===== config.mk =====
export PLATFORM = ihp-sg13g2
export DESIGN_NAME = bcd_serial_addsub
export DESIGN_NICKNAME = d
export VERILOG_FILES = /design/src/rtl/bcd_serial_addsub.sv
export SDC_FILE = /design/constraint.sdc
export NUM_CORES = 1
export LEC_CHECK = 0
export ABC_AREA = 1
export BUFFER_PORTS_ARGS = -buffer_cell sg13g2_buf_2
export CAP_MARGIN = 20
export CORE_MARGIN = 25
export CORE_UTILIZATION = 50
export CTS_CLUSTER_SIZE = 6
export DETAILED_ROUTE_END_ITERATION = 7
export PLACE_DENSITY = 0.82
export SYNTH_ARGS = -nofsm -noshare
export SYNTH_HDL_FRONTEND = slang
export SYNTH_SLANG_ARGS = --single-unit

===== constraint.sdc =====
create_clock -name clk -period 1.2 [get_ports clk]
set_input_delay 0.24 -clock clk [delete_from_list [all_inputs] [get_ports clk]]
set_output_delay 0.24 -clock clk [all_outputs]
set_load 0.02 [all_outputs]

===== src/rtl/bcd_serial_addsub.sv =====
// bcd_serial_addsub: digit-serial BCD adder/subtractor, one digit per clock, LSD first.
//
// Ports:
//   clk    - clock, rising edge
//   rst_n  - asynchronous active-low reset
//   Start  - begin an operation (accepted in IDLE or DONE, ignored in RUN)
//   Sub    - 0: A+B, 1: A-B (ten's complement)
//   A, B   - packed BCD operands, LSD in [3:0]
//   Cin    - carry-in (add) / borrow-in (sub)
//   Busy   - operation in progress
//   Done   - one-cycle result-valid pulse
//   S      - packed BCD result, held until the next Done
//   Cout   - final decimal carry (sub: 1 = no borrow)
//   Neg    - result negative (sub only)
//   Err    - invalid operand digit seen (only with BCD_DIGIT_CHECK_EN)
//
// Build option: define BCD_DIGIT_CHECK_EN to flag operand digits above 9. Without it Err is
// tied low and such digits are processed arithmetically.
module bcd_serial_addsub #(
  parameter int unsigned DIGIT_NUM = 8
) (
  input  logic                   clk,
  input  logic                   rst_n,
  input  logic                   Start,
  input  logic                   Sub,
  input  logic [4*DIGIT_NUM-1:0] A,
  input  logic [4*DIGIT_NUM-1:0] B,
  input  logic                   Cin,
  output logic                   Busy,
  output logic                   Done,
  output logic [4*DIGIT_NUM-1:0] S,
  output logic                   Cout,
  output logic                   Neg,
  output logic                   Err
);

  localparam int unsigned W  = 4 * DIGIT_NUM;
  localparam int unsigned IW = $clog2(DIGIT_NUM);

  localparam logic [1:0] IDLE = 2'd0;
  localparam logic [1:0] RUN  = 2'd1;
  localparam logic [1:0] DONE = 2'd2;

  localparam logic [IW-1:0] LAST_IDX = IW'(DIGIT_NUM - 1);

  logic [1:0]    state_q, state_d;
  logic [IW-1:0] idx_q;
  logic [W-1:0]  a_q, b_q;     // shift right one digit per cycle
  logic [W-1:0]  acc_q;        // result digits enter at the top
  logic          sub_q;
  logic          c_q;          // running decimal carry
  logic [W-1:0]  s_q;
  logic          cout_q, neg_q;

  logic [3:0]    b_eff;
  logic [4:0]    dsum, dadj;
  logic [3:0]    d_out;
  logic          c_out;
  logic [W-1:0]  result;
  logic          last;
  logic          accept;

  assign last   = (idx_q == LAST_IDX);
  assign accept = Start && (state_q != RUN);
  assign result = {d_out, acc_q[W-1:4]};

  // One BCD digit: nine's complement of B when subtracting, +6 correction above 9.
  always_comb begin
    b_eff = sub_q ? (4'd9 - b_q[3:0]) : b_q[3:0];
    dsum  = {1'b0, a_q[3:0]} + {1'b0, b_eff} + {4'b0000, c_q};
    dadj  = dsum + 5'd6;
    if (dsum > 5'd9) begin
      d_out = dadj[3:0];
      c_out = 1'b1;
    end else begin
      d_out = dsum[3:0];
      c_out = 1'b0;
    end
  end

  always_comb begin
    state_d = state_q;
    unique case (state_q)
      IDLE:    if (Start) state_d = RUN;
      RUN:     if (last) state_d = DONE;
      DONE:    state_d = Start ? RUN : IDLE;
      default: state_d = IDLE;
    endcase
  end

`ifdef BCD_DIGIT_CHECK_EN
  logic err_q;     // sticky: some processed digit was invalid
  logic err_o_q;
  logic dig_bad;
  logic err_any;

  assign dig_bad = (a_q[3:0] > 4'd9) || (b_q[3:0] > 4'd9);
  assign err_any = err_q | dig_bad;

  always_ff @(posedge clk or negedge rst_n) begin
    if (!rst_n) begin
      err_q   <= 1'b0;
      err_o_q <= 1'b0;
    end else if (accept) begin
      err_q <= 1'b0;
    end else if (state_q == RUN) begin
      err_q <= err_any;
      if (last) err_o_q <= err_any;
    end
  end

  assign Err = err_o_q;
`else
  logic err_any;
  assign err_any = 1'b0;
  assign Err     = 1'b0;
`endif

  always_ff @(posedge clk or negedge rst_n) begin
    if (!rst_n) begin
      state_q <= IDLE;
      idx_q   <= '0;
      a_q     <= '0;
      b_q     <= '0;
      acc_q   <= '0;
      sub_q   <= 1'b0;
      c_q     <= 1'b0;
      s_q     <= '0;
      cout_q  <= 1'b0;
      neg_q   <= 1'b0;
    end else begin
      state_q <= state_d;
      if (accept) begin
        a_q   <= A;
        b_q   <= B;
        sub_q <= Sub;
        // Subtraction is A + (9..9 - B) + 1, so a borrow-in removes the +1.
        c_q   <= Sub ? ~Cin : Cin;
        idx_q <= '0;
      end else if (state_q == RUN) begin
        a_q   <= a_q >> 4;
        b_q   <= b_q >> 4;
        acc_q <= result;
        c_q   <= c_out;
        idx_q <= last ? '0 : idx_q + 1'b1;
        if (last) begin
          if (err_any) begin
            s_q    <= '0;
            cout_q <= 1'b0;
            neg_q  <= 1'b0;
          end else begin
            s_q    <= result;
            cout_q <= c_out;
            neg_q  <= sub_q & ~c_out;
          end
        end
      end
    end
  end

  assign Busy = (state_q == RUN);
  assign Done = (state_q == DONE);
  assign S    = s_q;
  assign Cout = cout_q;
  assign Neg  = neg_q;

endmodule


# ---- Yosys cells after proc, flatten, opt, wreduce, memory -nomap -nowiden
# Cells that the tools add are included.
dict set report classes {
  n_lt_le_gt_ge 1
  n_addsub 5
  reduce_logical 6
  bitwise_logic 4
  n_eq_ne 6
  n_mux 17
}
# op n
set op_table {}
lappend op_table {{32-bit two-way mux} 4}
lappend op_table {{3-bit two-way mux} 3}
lappend op_table {{4-bit two-way mux} 2}
lappend op_table {{2-bit one-hot mux with 3 select lines} 1}
lappend op_table {{4-bit by 4-bit adder with 5-bit output} 1}
lappend op_table {{5-bit by 1-bit adder with 5-bit output} 1}
lappend op_table {{5-bit by 4-bit > comparator with 1-bit output (second input constant)} 1}
lappend op_table {{1-bit two-way mux} 5}
lappend op_table {{4-bit by 3-bit adder with 4-bit output (second input constant)} 1}
lappend op_table {{2-bit two-way mux} 2}
lappend op_table {{2-bit by 1-bit inequality test with 1-bit output (second input constant)} 2}
lappend op_table {{2-bit AND reduction} 2}
lappend op_table {{4-bit subtractor (first input constant)} 1}
lappend op_table {{3-bit by 1-bit adder with 3-bit output (second input constant)} 1}
lappend op_table {{3-bit equality test (second input constant)} 1}
lappend op_table {{1-bit inverter} 3}
lappend op_table {{3-bit AND reduction} 1}
lappend op_table {{2-bit by 1-bit equality test with 1-bit output (second input constant)} 1}
lappend op_table {{2-bit equality test (second input constant)} 1}
lappend op_table {{2-bit logical NOT} 1}
lappend op_table {{2-bit inequality test (second input constant)} 1}
lappend op_table {{2-bit nonzero test} 1}
lappend op_table {{1-bit AND} 1}
lappend op_table {{1-bit logical AND} 1}
dict set report totals {
  word_cells 49
  regBits 137
  input_bits 69
  output_inout_bits 37
}

# ---- Depth between registers and ports, before layout
# Gate-level depths: netlist (run 1).
dict set report logic_depth {
  ltp_word 8
  mapped_depth 15
  ltp_nobuf 15
}

# ---- Worst setup path after synthesis (run 1)
# Ideal clock, no wire load.
dict set report synth_path {
  path_kind {reg2reg}
  from {reg sub_q}
  to {reg s_q[30], in the netlist S[30]}
  setup_ns 0.119
  slack_ns 0.002
  synth_period_minus_slack_ns 1.198
  n_path_buf 0
  arrival_ns 1.078
  path_stages_with_launch 16
  required_time_ns 1.081
  cell_sequence {dfrbpq_1 xnor2_1 nor2_2 a21oi_2 o21ai_1 nand2_1 nand2_2 nand2_2 nand2_2 nand2_2 nand2_2 nand2_1 nand2_2 nand2_2 nand2_2 nand2_1}
}
dict set report synth_between {
  elab_chain_cells 5
  elab_cells_between_ends 6
  classes_between {add/sub: 3; order compare: 1; mux: 2}
}
# element line
set synth_rtl {}
lappend synth_rtl {{start, declared} 50} ;# logic sub_q;
lappend synth_rtl {{start signal, assigned} 136} ;# sub_q <= Sub;
lappend synth_rtl {{4-bit two-way mux (*)} 69} ;# b_eff = sub_q ? (4'd9 - b_q[3:0]) : b_q[3:0];
lappend synth_rtl {{4-bit by 4-bit adder with 5-bit output (*)} 70} ;# dsum = {1'b0, a_q[3:0]} + {1'b0, b_eff} + {4'b0000, c_q};
lappend synth_rtl {{5-bit by 1-bit adder with 5-bit output (*)} 70}
lappend synth_rtl {{4-bit by 3-bit adder with 4-bit output or 5-bit by 4-bit > comparator with 1-bit output (tied branches)} {71, 72}}
lappend synth_rtl {{4-bit two-way mux (*)} 72} ;# if (dsum > 5'd9) begin
lappend synth_rtl {{end signal, assigned} 152} ;# s_q <= result;
lappend synth_rtl {{end, declared} 52} ;# logic [W-1:0] s_q;
# Every way passes the cells marked *; elsewhere a longest branch is shown, timed or not.
# A chain may end at the register's enable or synchronous reset.

# ---- Final worst setup path (run 1)
dict set report layout_path {
  from {reg sub_q}
  to {reg s_q[29], in the netlist S[29]}
}
# Same word-level chain as after synthesis.

==> impl_results.md, run 1 <==
- Mapped Avg Cell Area: 16.6 um2
- Slew headroom: 0.907
- Rows: 37
- Hold_ws: 49.8 ps
- Peak fanout along the critical path: 5
- Max-cap violations: 0
- Max-fanout violation count: 1
- Setup CP Type: reg2reg
- Final Non-Filler Cells: slightly below 900
- Pwr Total: 0.0206 W
- Die H: roughly 200 um
- CTS Hold Buffers Added: 0
- Fin. Hold Viols: 0
- Maximum vdd ir drop: ~0.018 V
- PwrDens: between 1000 and 1500 nW/um2
- Vias in the first global route: between 5000 and 6000
- Total Routed Length: roughly 22000 um
- Ys Warns: 1
- CTS buffer count: 49
- Post-route cell area: around 14000 um2
- Die Wd: 195 um
- Clock transition at the registers of the reported paths: 30 ps
- Failing checks: fanout limit, setup timing
- CP Capture Type: flop
- GPL Wtd Cong: 0.545
- Most frequent cells in the layout: 212 x nand2_1, 136 x buf_2, 130 x dfrbpq_1
- Nets@finish: 931
- Maximum clock path buffer count: 3
- Leak Pwr: around 520 nW
- DRC: 0
- Total Routing Usage GR: 0.0774
- Final Max Tran Viols: 0
- Max Clock Skew: 7.21 ps
- N_taps: 0
- Post-DP HPWL: between 15000 and 20000 um
- Placed cell area: roughly 12000 um2
- Mapped Nets: about 700
- First-pass GRT wire length: about 35000 um
- Hold WC Path Type: in2reg
- Yosys cell types: 22
- DP Cell Count: 800
- Vias post-DR: 4999
- Worst-skew pair later-pin latency: 370 ps
- Pin count of the biggest net entering global routing: 17
- Mapped Area: 10500 um2
- Leading cell type in the layout, fill and taps excluded: nand2_1
- # setup viols final: 9
- Initial core utilization: 0.521
- Antenna viol nets, final: 0
- WL per Instance: 25.6 um
- Status: finished, violations left
- Final period util: 1.18
- Fin crit period: about 1400 ps
- I/O pin cnt: between 100 and 150
- Total gr overflow: 0
- Placeable Area: 20200 um2
- Layout area overhead: 30.9%
- Root Driver: buf_8
- Worst EP required: approximately 1400 ps
- 1st-iter DRT viols: 307
- CTS sink count: 133
- Arr. time, crit path: 1650 ps
- Highest Clock Rate: between 0.7 and 0.8 GHz
- Diode count: 0
- RSZ-0062 raised after global routing: yes
- Htree depth: 5
- Share of cells above drive strength 1: 0.264
- Buffers on Ports: roughly 100
- CTS tree: built
- Cell count after synthesis: between 600 and 700
- Via density: 5.78
- Full die area: approximately 38000 um2
- Worst setup SP type: flop
- Register bit count reported by yosys: 133
- Setup WS post-layout: -219 ps
- Register area share after synthesis: 0.619
- Worst slew pin tran: between 200 and 250 ps
- Initial antenna violation count: 0
- First drt pass iteration count: 4
## stage by stage
step	util	TNS, ps	setup slack (ps)
after floorplan	-	0	2.27
after global placement	0.595	-150	-43.0
after detailed placement	0.595	-1120	-177
after CTS	0.677	-1580	-175
after global routing	0.681	-2490	-312
final	0.681	-1720	-219
## what timing repair did
item                       in CTS  in global routing
setup buffers                  11                  7
setup endpoints to repair      12                 96
gates resized for setup         8                 28
cloned                          0                  0
pin swaps                       9                 13
## worst max-delay path, stage by stage, from the launching register on
cell      delay, ps
dfrbpq_2        190
xnor2_1         140
nor2_2           90
a21oi_2          50
o21ai_1         180
xnor2_1         180
nand2_2         100
nand2_2          50
nand2_2          90
xnor2_1         110
nand2_1          70
o21ai_1          40
## layout make-up
type	count	area, um2
Sequential cell	133	6520
Tie cell	1	7.26
Clock inverter	5	27.2
Fill cell	904	6440
Clock buffer	49	1500
Timing Repair Buffer	212	1930
Multi-Input combinational cell	421	3530
Inverter	44	243
## kinds of logic (layout without fill, tap and decap cells)
kind of cell / Yosys count / after routing / share of synthesized area
AND/OR/NAND/NOR: 335 / 335 / 0.248
flip-flops: 133 / 133 / 0.619
buffers and inverters: 79 / 310 / 0.0472
AO/OA/AOI/OAI: 71 / 71 / 0.0624
XOR/XNOR: 10 / 10 / 0.0138
multiplexers: 5 / 5 / 0.00862
other: 1 / 1 / 0.000690
## registers in the layout, summed over array words and instances (netlist names)
signal   cells
b_q         32
state_q      2
a_q         32
S           32
c_q          1
acc_q       28
idx_q        3
Neg          1
sub_q        1
Cout         1
## synth_stat cells, drive strengths merged
library cell,number,share of area
nor2,39,0.027
nand3,58,0.050
tielo,1,0.00069
inv,44,0.023
nor3,4,0.0041
o21ai,34,0.029
buf,35,0.024
a21o,2,0.0024
nand2b,3,0.0026
dfrbpq,133,0.62
xnor2,7,0.0097
xor2,3,0.0041
nor2b,3,0.0026
nand2,228,0.16
mux2,5,0.0086
a21oi,35,0.031
## path summary, 6_finish.rpt
| path | from | endpoint | slack (ps) | cells after the start |
|---|---|---|---|---|
| worst max register to register | sub_q$_DFFE_PN0P_ | S[29]$_DFFE_PN0P_ | -220 | 11 |
| worst max-delay path | sub_q$_DFFE_PN0P_ | S[29]$_DFFE_PN0P_ | -220 | 11 |
| min in group asynchronous | rst_n | a_q[19]$_DFFE_PN0P_ | 190 | 2 |
| worst min-delay path | A[29] | a_q[29]$_DFFE_PN0P_ | 50 | 3 |
| max in group asynchronous | rst_n | acc_q[16]$_DFFE_PN0P_ | 640 | 4 |
| worst min register to register | a_q[29]$_DFFE_PN0P_ | a_q[29]$_DFFE_PN0P_ | 290 | 2 |
## power breakdown
group	internal [W]	switching (W)	total [W]
Clock	0.00396	0.00164	0.00560
Combinational	0.00231	0.00320	0.00551
Sequential	0.00877	0.000692	0.00947
## per-layer routing
metal	GRT usage	share of wire	wire (um)
Metal5	0	0.00072	16
Metal4	0.000798	0.014	312
Metal3	0.109	0.39	8720
Metal2	0.211	0.59	13100
No activity file was read; power rests on OpenSTA's default activity.
==> run 2, diff against run 1 <==
- ABC_AREA: 1 -> not set
- CAP_MARGIN: 20 -> 15
==> run 2 against run 1 <==
  * The run still ends with fanout limit, setup timing unresolved
  * Critical path depth decreased by 3
  * Hold slack got worse by 8.7 ps
  * Flip-flop and latch count unchanged
  * Final area increased by 6.1%
  * First-iteration DRC count increased by 15%
  * Combinational power increased by 5.6%
  * Power increased by 1.4%
  * Register-to-register slack improved by 50 ps
  * Synthesized cell count decreased by 5.4%
  * Final cell count decreased by 1.8%
  * Highest routed layer unchanged
==> impl_results.md, run 2 <==
- Layout area overhead: 31.4%
- Total Routing Usage GR: 0.0807
- Max Clock Skew: about 17 ps
- Comb pwr share: 0.279
- Delay of the slowest cell on the worst path: 220 ps
- Diode count: 0
- CP top delay family: XOR/XNOR gates
- Fin. Hold Viols: 0
- Buf+Inv Stages, Crit Path: 1
- Post-DP HPWL: 17000 um
- Leading cell type in the layout, fill and taps excluded: buf_2
- Status: finished, violations left
- Filler cells: between 900 and 1000
- # setup viols final: 10
- CP Capture Type: flop
- Slew headroom: 0.906
- CTS tree: built
- Mapped Area: around 11000 um2
- Clk network pwr share: 0.269
- Vias in the first global route: around 5400
- DP Cell Count: roughly 780
- Worst EP required: approximately 1500 ps
- Register area share after synthesis: 0.586
- Critical-path cell list: xor2_1 > a21oi_2 > xnor2_1 > buf_1 > nor4_2 > nor4_2 > a22oi_1 > mux2_1
- Sequential share of power: 0.452
- CTS sink count: between 100 and 150
- Mapped Nets: 669
- Placeable Area: roughly 22000 um2
- Buffers on Ports: between 100 and 150
- Leading area contributor after synthesis: dfrbpq_1
- Arr. time, crit path: 1630 ps
- Most frequent cells in the layout: 131 x buf_2, 130 x dfrbpq_1, 97 x buf_1
- Initial antenna violation count: 0
- Setup CP Type: reg2reg
- WL per Instance: roughly 28 um
- TNS Setup: -935 ps
- Setup WS post-layout: -172 ps
- Register bit count reported by yosys: 133
- Worst setup SP type: flop
- N_taps: 0
- Initial core utilization: 0.508
- Die H: 199 um
- Worst path most repeated cell: nor4_2
- 1st-iter DRT viols: ~350
- Vias post-DR: around 5100
- Ys Warns: 1
- Clock transition at the registers of the reported paths: about 30 ps
- Worst-skew pair later-pin latency: 380 ps
- Htree depth: 5
- Worst slew pin tran: 235 ps
- Hold WC Path Type: in2reg
- Final period util: 1.14
- Maximum vdd ir drop: about 0.024 V
- Final Max Tran Viols: 0
- Failing checks: fanout limit, setup timing
- Max-fanout violation count: 1
- Most frequent cell after synthesis: dfrbpq_1
- P_int: between 0.015 and 0.02 W
- Sw frac: 0.256
- Antenna viol nets, final: 0
- Via density: 6.00
- Mapped Avg Cell Area: between 15 and 20 um2
- Final Non-Filler Cells: between 800 and 900
- Synth Flop Type: dfrbpq_1
- Cell count after synthesis: 600
- Full die area: 39600 um2
- Yosys cell types: 28
- Fin crit period: 1370 ps
- I/O pin cnt: roughly 110
- GPL Wtd Cong: about 0.55
- Total Routed Length: 23400 um
- RSZ-0062 raised after global routing: yes
- First-pass GRT wire length: 36400 um
- Maximum clock path buffer count: 3
- Max-cap violations: 0
- Switching power: around 0.0053 W
- Root Driver: buf_8
- Hold_ws: between 40 and 50 ps
- Leak Pwr: around 580 nW
- Pre-CTS WS: -209 ps
- Highest Clock Rate: 0.729 GHz
- Total gr overflow: 0
- Nets@finish: between 900 and 1000
- Crit-path slowest cell: xnor2_1
- Share of cells above drive strength 1: 0.249
- Peak fanout along the critical path: 5
- Ranking of synthesized cells by area: dfrbpq_1 59%, mux2_1 9.3%, o21ai_1 6.0%, a21oi_1 5.6%, nand2_1 5.6%
- Die Wd: 199 um
- PwrDens: ~1400 nW/um2
- Pwr Total: roughly 0.021 W
- First drt pass iteration count: 4
- Rows: 39
- CTS buffer count: between 40 and 50
- Synth cell count leaders: 133 x dfrbpq_1, 86 x nand2_1, 73 x o21ai_1
- Synth top area share: 0.586
- DRC: 0
- Pin count of the biggest net entering global routing: 17
[run 2: changes by cell type after synthesis, moves of 5 or more]
cell / previous run / this run
nand2_2: 12 / 0
o21ai_1: 34 / 73
nor2b_1: 3 / 54
nand2b_1: 3 / 11
a21oi_1: 34 / 69
nor4_1: 0 / 5
nand2_1: 216 / 86
buf_1: 34 / 40
nor2_1: 38 / 18
nand3_1: 58 / 3
mux2_1: 5 / 57
inv_1: 43 / 6
[run 2: path summary, 6_finish.rpt]
path                                startpoint                    end  slack, ps  depth (start not counted)
min in group asynchronous                rst_n  acc_q[29]$_DFFE_PN0P_        140                          1
hold reg to reg            a_q[27]$_DFFE_PN0P_    a_q[23]$_DFFE_PN0P_        270                          2
hold / removal                           A[30]    a_q[30]$_DFFE_PN0P_         40                          3
setup / recovery             sub_q$_DFFE_PN0P_  acc_q[31]$_DFFE_PN0P_       -170                          8
setup reg to reg             sub_q$_DFFE_PN0P_  acc_q[31]$_DFFE_PN0P_       -170                          8
max in group asynchronous                rst_n     b_q[3]$_DFFE_PN0P_        330                          5
[run 2: cell type report]
type	count	area (um2)	share of cell area
Clock inverter	5	27.2	0.00186
Inverter	6	36.3	0.00248
Clock buffer	50	1510	0.103
Timing Repair Buffer	237	2180	0.149
Multi-Input combinational cell	417	4320	0.296
Tie cell	1	7.26	0.000497
Sequential cell	133	6520	0.446
[run 2: cells by family (layout without fill, tap and decap cells)]
family / count (synthesis) / after routing / share of synthesized area
multiplexers: 57 / 57 / 0.0930
flip-flops: 133 / 133 / 0.586
AND/OR/NAND/NOR: 198 / 198 / 0.148
other: 1 / 1 / 0.000653
AO/OA/AOI/OAI: 151 / 151 / 0.126
buffers and inverters: 49 / 298 / 0.0315
XOR/XNOR: 11 / 11 / 0.0144
[run 2: repair_timing]
action | 4_1_cts | 5_1_grt
gates resized for setup | 22 | 15
setup buffers | 15 | 4
pin swaps | 13 | 4
hold buffers | 0 | 0
endpoints found under the setup margin | 10 | 35
[run 2: metal layers]
metal	routed length, um	vias to the layer above	global-route usage
Metal5	38	-	0
Metal2	12800	2300	0.206
Metal3	9860	133	0.125
Metal1	-	2654	-
Metal4	781	4	0.00146
[run 2: metrics by stage]
| step | cell area (um2) | utilization |
|---|---|---|
| floorplan | 11100 | - |
| global placement | 12700 | 0.581 |
| detailed placement | 12700 | 0.582 |
| CTS | 14500 | 0.662 |
| global route | 14600 | 0.668 |
| finish | 14600 | 0.668 |
[run 2: power by group through the flow]
stage	Combinational [W]	Sequential [W]	Clock [W]
CTS	0.00555	0.00944	0.00565
detailed placement	0.00515	0.00946	0
finish	0.00582	0.00943	0.00562
global placement	0.00492	0.00937	0
global route	0.00635	0.00960	0.00590
floorplan	0.00323	0.00945	0
[run 2: tightest hold or removal path, cell delays in order]
cell and delay, ps:
buf_2 60, nand2_1 30, a21oi_1 50
==> run 3, diff against run 2 <==
- CORE_UTILIZATION: 50 -> 45
- PLACE_DENSITY: 0.82 -> 0.75
==> run 3 against run 2 <==
  * The flow still finishes with violations (fanout limit, setup timing)
  * Final cell count rose by 0.82%
  * Non-clock buffer count rose by 7
  * Sequential share of layout area barely moved
  * Worst setup slack got worse by 30 ps
  * Global-route usage fell by 0.80 points
  * Combinational power barely moved
  * Hold slack improved by 5.0 ps
  * Flip-flop and latch count did not move
==> impl_results.md, run 3 (same netlist as run 2, synthesis figures left out) <==
- Antenna viol nets, final: 0
- Peak fanout along the critical path: 4
- Most frequent cells in the layout: 129 x dfrbpq_1, 122 x buf_2, 114 x buf_1
- Root Driver: buf_8
- Status: finished, violations left
- RSZ-0062 raised after global routing: yes
- First drt pass iteration count: 5
- DP Cell Count: 777
- Setup CP Type: reg2reg
- Slew headroom: 0.906
- Placed cell area: about 13000 um2
- Total Routed Length: 23500 um
- First-pass GRT wire length: 35700 um
- PwrDens: ~1400 nW/um2
- WL Metal2: roughly 13000 um
- Post-DP HPWL: between 15000 and 20000 um
- Full die area: approximately 43000 um2
- Total Routing Usage GR: 0.0727
- Vias post-DR: between 5000 and 6000
- Maximum clock path buffer count: 3
- Max-cap violations: 0
- 1st-iter DRT viols: roughly 280
- Worst-skew pair later-pin latency: 370 ps
- Arr. time, crit path: 1650 ps
- CP Capture Type: flop
- GPL Wtd Cong: between 0.5 and 0.6
- # setup viols final: 9
- Post-route cell area: about 15000 um2
- Setup WS post-layout: -201 ps
- Wire length on Metal3: just under 10000 um
- Worst slew pin tran: 235 ps
- Diode count: 0
- I/O pin cnt: ~110
- CTS buffer count: slightly below 50
- DRC: 0
- Worst setup SP type: flop
- Final Max Tran Viols: 0
- Nets@finish: around 900
- Max-fanout violation count: 1
- Die Wd: approximately 210 um
- Placeable Area: between 20000 and 25000 um2
- Vias in the first global route: between 5000 and 6000
- Via density: 5.93
- Initial core utilization: 0.458
- Final period util: 1.17
- Clock transition at the registers of the reported paths: roughly 20 ps
- Total gr overflow: 0
- CTS sink count: 133
- WL per Instance: around 27 um
- Max Used Layer: Metal4
- Share of cells above drive strength 1: 0.235
- Fin. Hold Viols: 0
- Pin count of the biggest net entering global routing: 17
- Leading cell type in the layout, fill and taps excluded: dfrbpq_1
- Fin crit period: 1400 ps
- Die H: 207 um
- Max Clock Skew: between 8 and 9 ps
- Hold WC Path Type: in2reg
- Failing checks: fanout limit, setup timing
- Metal4 WL post-DR: 892 um
- Buffers on Ports: approximately 100
- N_taps: 0
- Leak Pwr: a little over 700 nW
- Initial antenna violation count: 0
- CTS tree: built
- Highest Clock Rate: between 0.7 and 0.8 GHz
- Final Non-Filler Cells: between 800 and 900
- Worst EP required: about 1500 ps
- Htree depth: 5
- Layout area overhead: 31.4%
- Maximum vdd ir drop: roughly 0.016 V
- Rows: 41
## run 3: changes by cell type in the layout (fill, tap and decap cells not counted), moves of 2 or more
cell,before,now
buf_2,131,122
buf_8,36,38
buf_1,97,114
nor2_2,4,1
nor2_1,14,17
buf_16,20,18
## run 3: critical path, stage by stage, from the launching register on
cell and delay, ps:
dfrbpq_2 200, xor2_1 190, a221oi_1 140, buf_1 100, or2_2 170, nand4_1 80, a21o_1 120, nand4_1 140
mux2_1 150
## run 3: power by group
part	internal, W	switching [W]	total (W)
Sequential	0.00866	0.000756	0.00942
Clock	0.00397	0.00163	0.00560
Combinational	0.00286	0.00295	0.00581
Total	0.0155	0.00534	0.0208
## run 3: layout make-up
class | instances | area (um2)
fill | 1206 | 9650
sequential | 133 | 6520
multi-input combinational | 417 | 4330
timing repair buffer | 244 | 2160
clock buffer | 50 | 1510
inverter | 6 | 34.5
clock inverter | 5 | 27.2
tie | 1 | 7.26
## run 3: worst paths after layout
path	startpoint	end	slack, ps	cells after the start
hold reg to reg	a_q[5]$_DFFE_PN0P_	a_q[1]$_DFFE_PN0P_	280	2
setup reg to reg	sub_q$_DFFE_PN0P_	acc_q[30]$_DFFE_PN0P_	-200	8
hold / removal	A[28]	a_q[28]$_DFFE_PN0P_	50	3
max in group asynchronous	rst_n	S[18]$_DFFE_PN0P_	580	3
setup / recovery	sub_q$_DFFE_PN0P_	acc_q[30]$_DFFE_PN0P_	-200	8
min in group asynchronous	rst_n	acc_q[29]$_DFFE_PN0P_	240	2
## run 3: metal layers
metal,vias up,GRT usage
Metal5,-,0
Metal4,0,0.00228
Metal3,149,0.111
Metal2,2261,0.186
Metal1,2670,-
## run 3: per-stage QoR
stage / power (W) / util / hold WS (ps) / setup slack [ps] / setup TNS [ps]
after floorplan: 0.0127 / - / 260 / -17.3 / -44.8
after global placement: 0.0143 / 0.523 / 267 / -71.1 / -367
after detailed placement: 0.0146 / 0.523 / 270 / -157 / -1030
after CTS: 0.0205 / 0.594 / 30.2 / -77.8 / -480
after global routing: 0.0218 / 0.602 / 21.1 / -230 / -1710
final: 0.0208 / 0.602 / 46.1 / -201 / -1230
## run 3: repair_timing
action,4_1_cts,5_1_grt
resized for setup,17,15
hold buffers,0,0
setup endpoints to repair,10,29
pin swaps,15,12
setup buffers,13,11
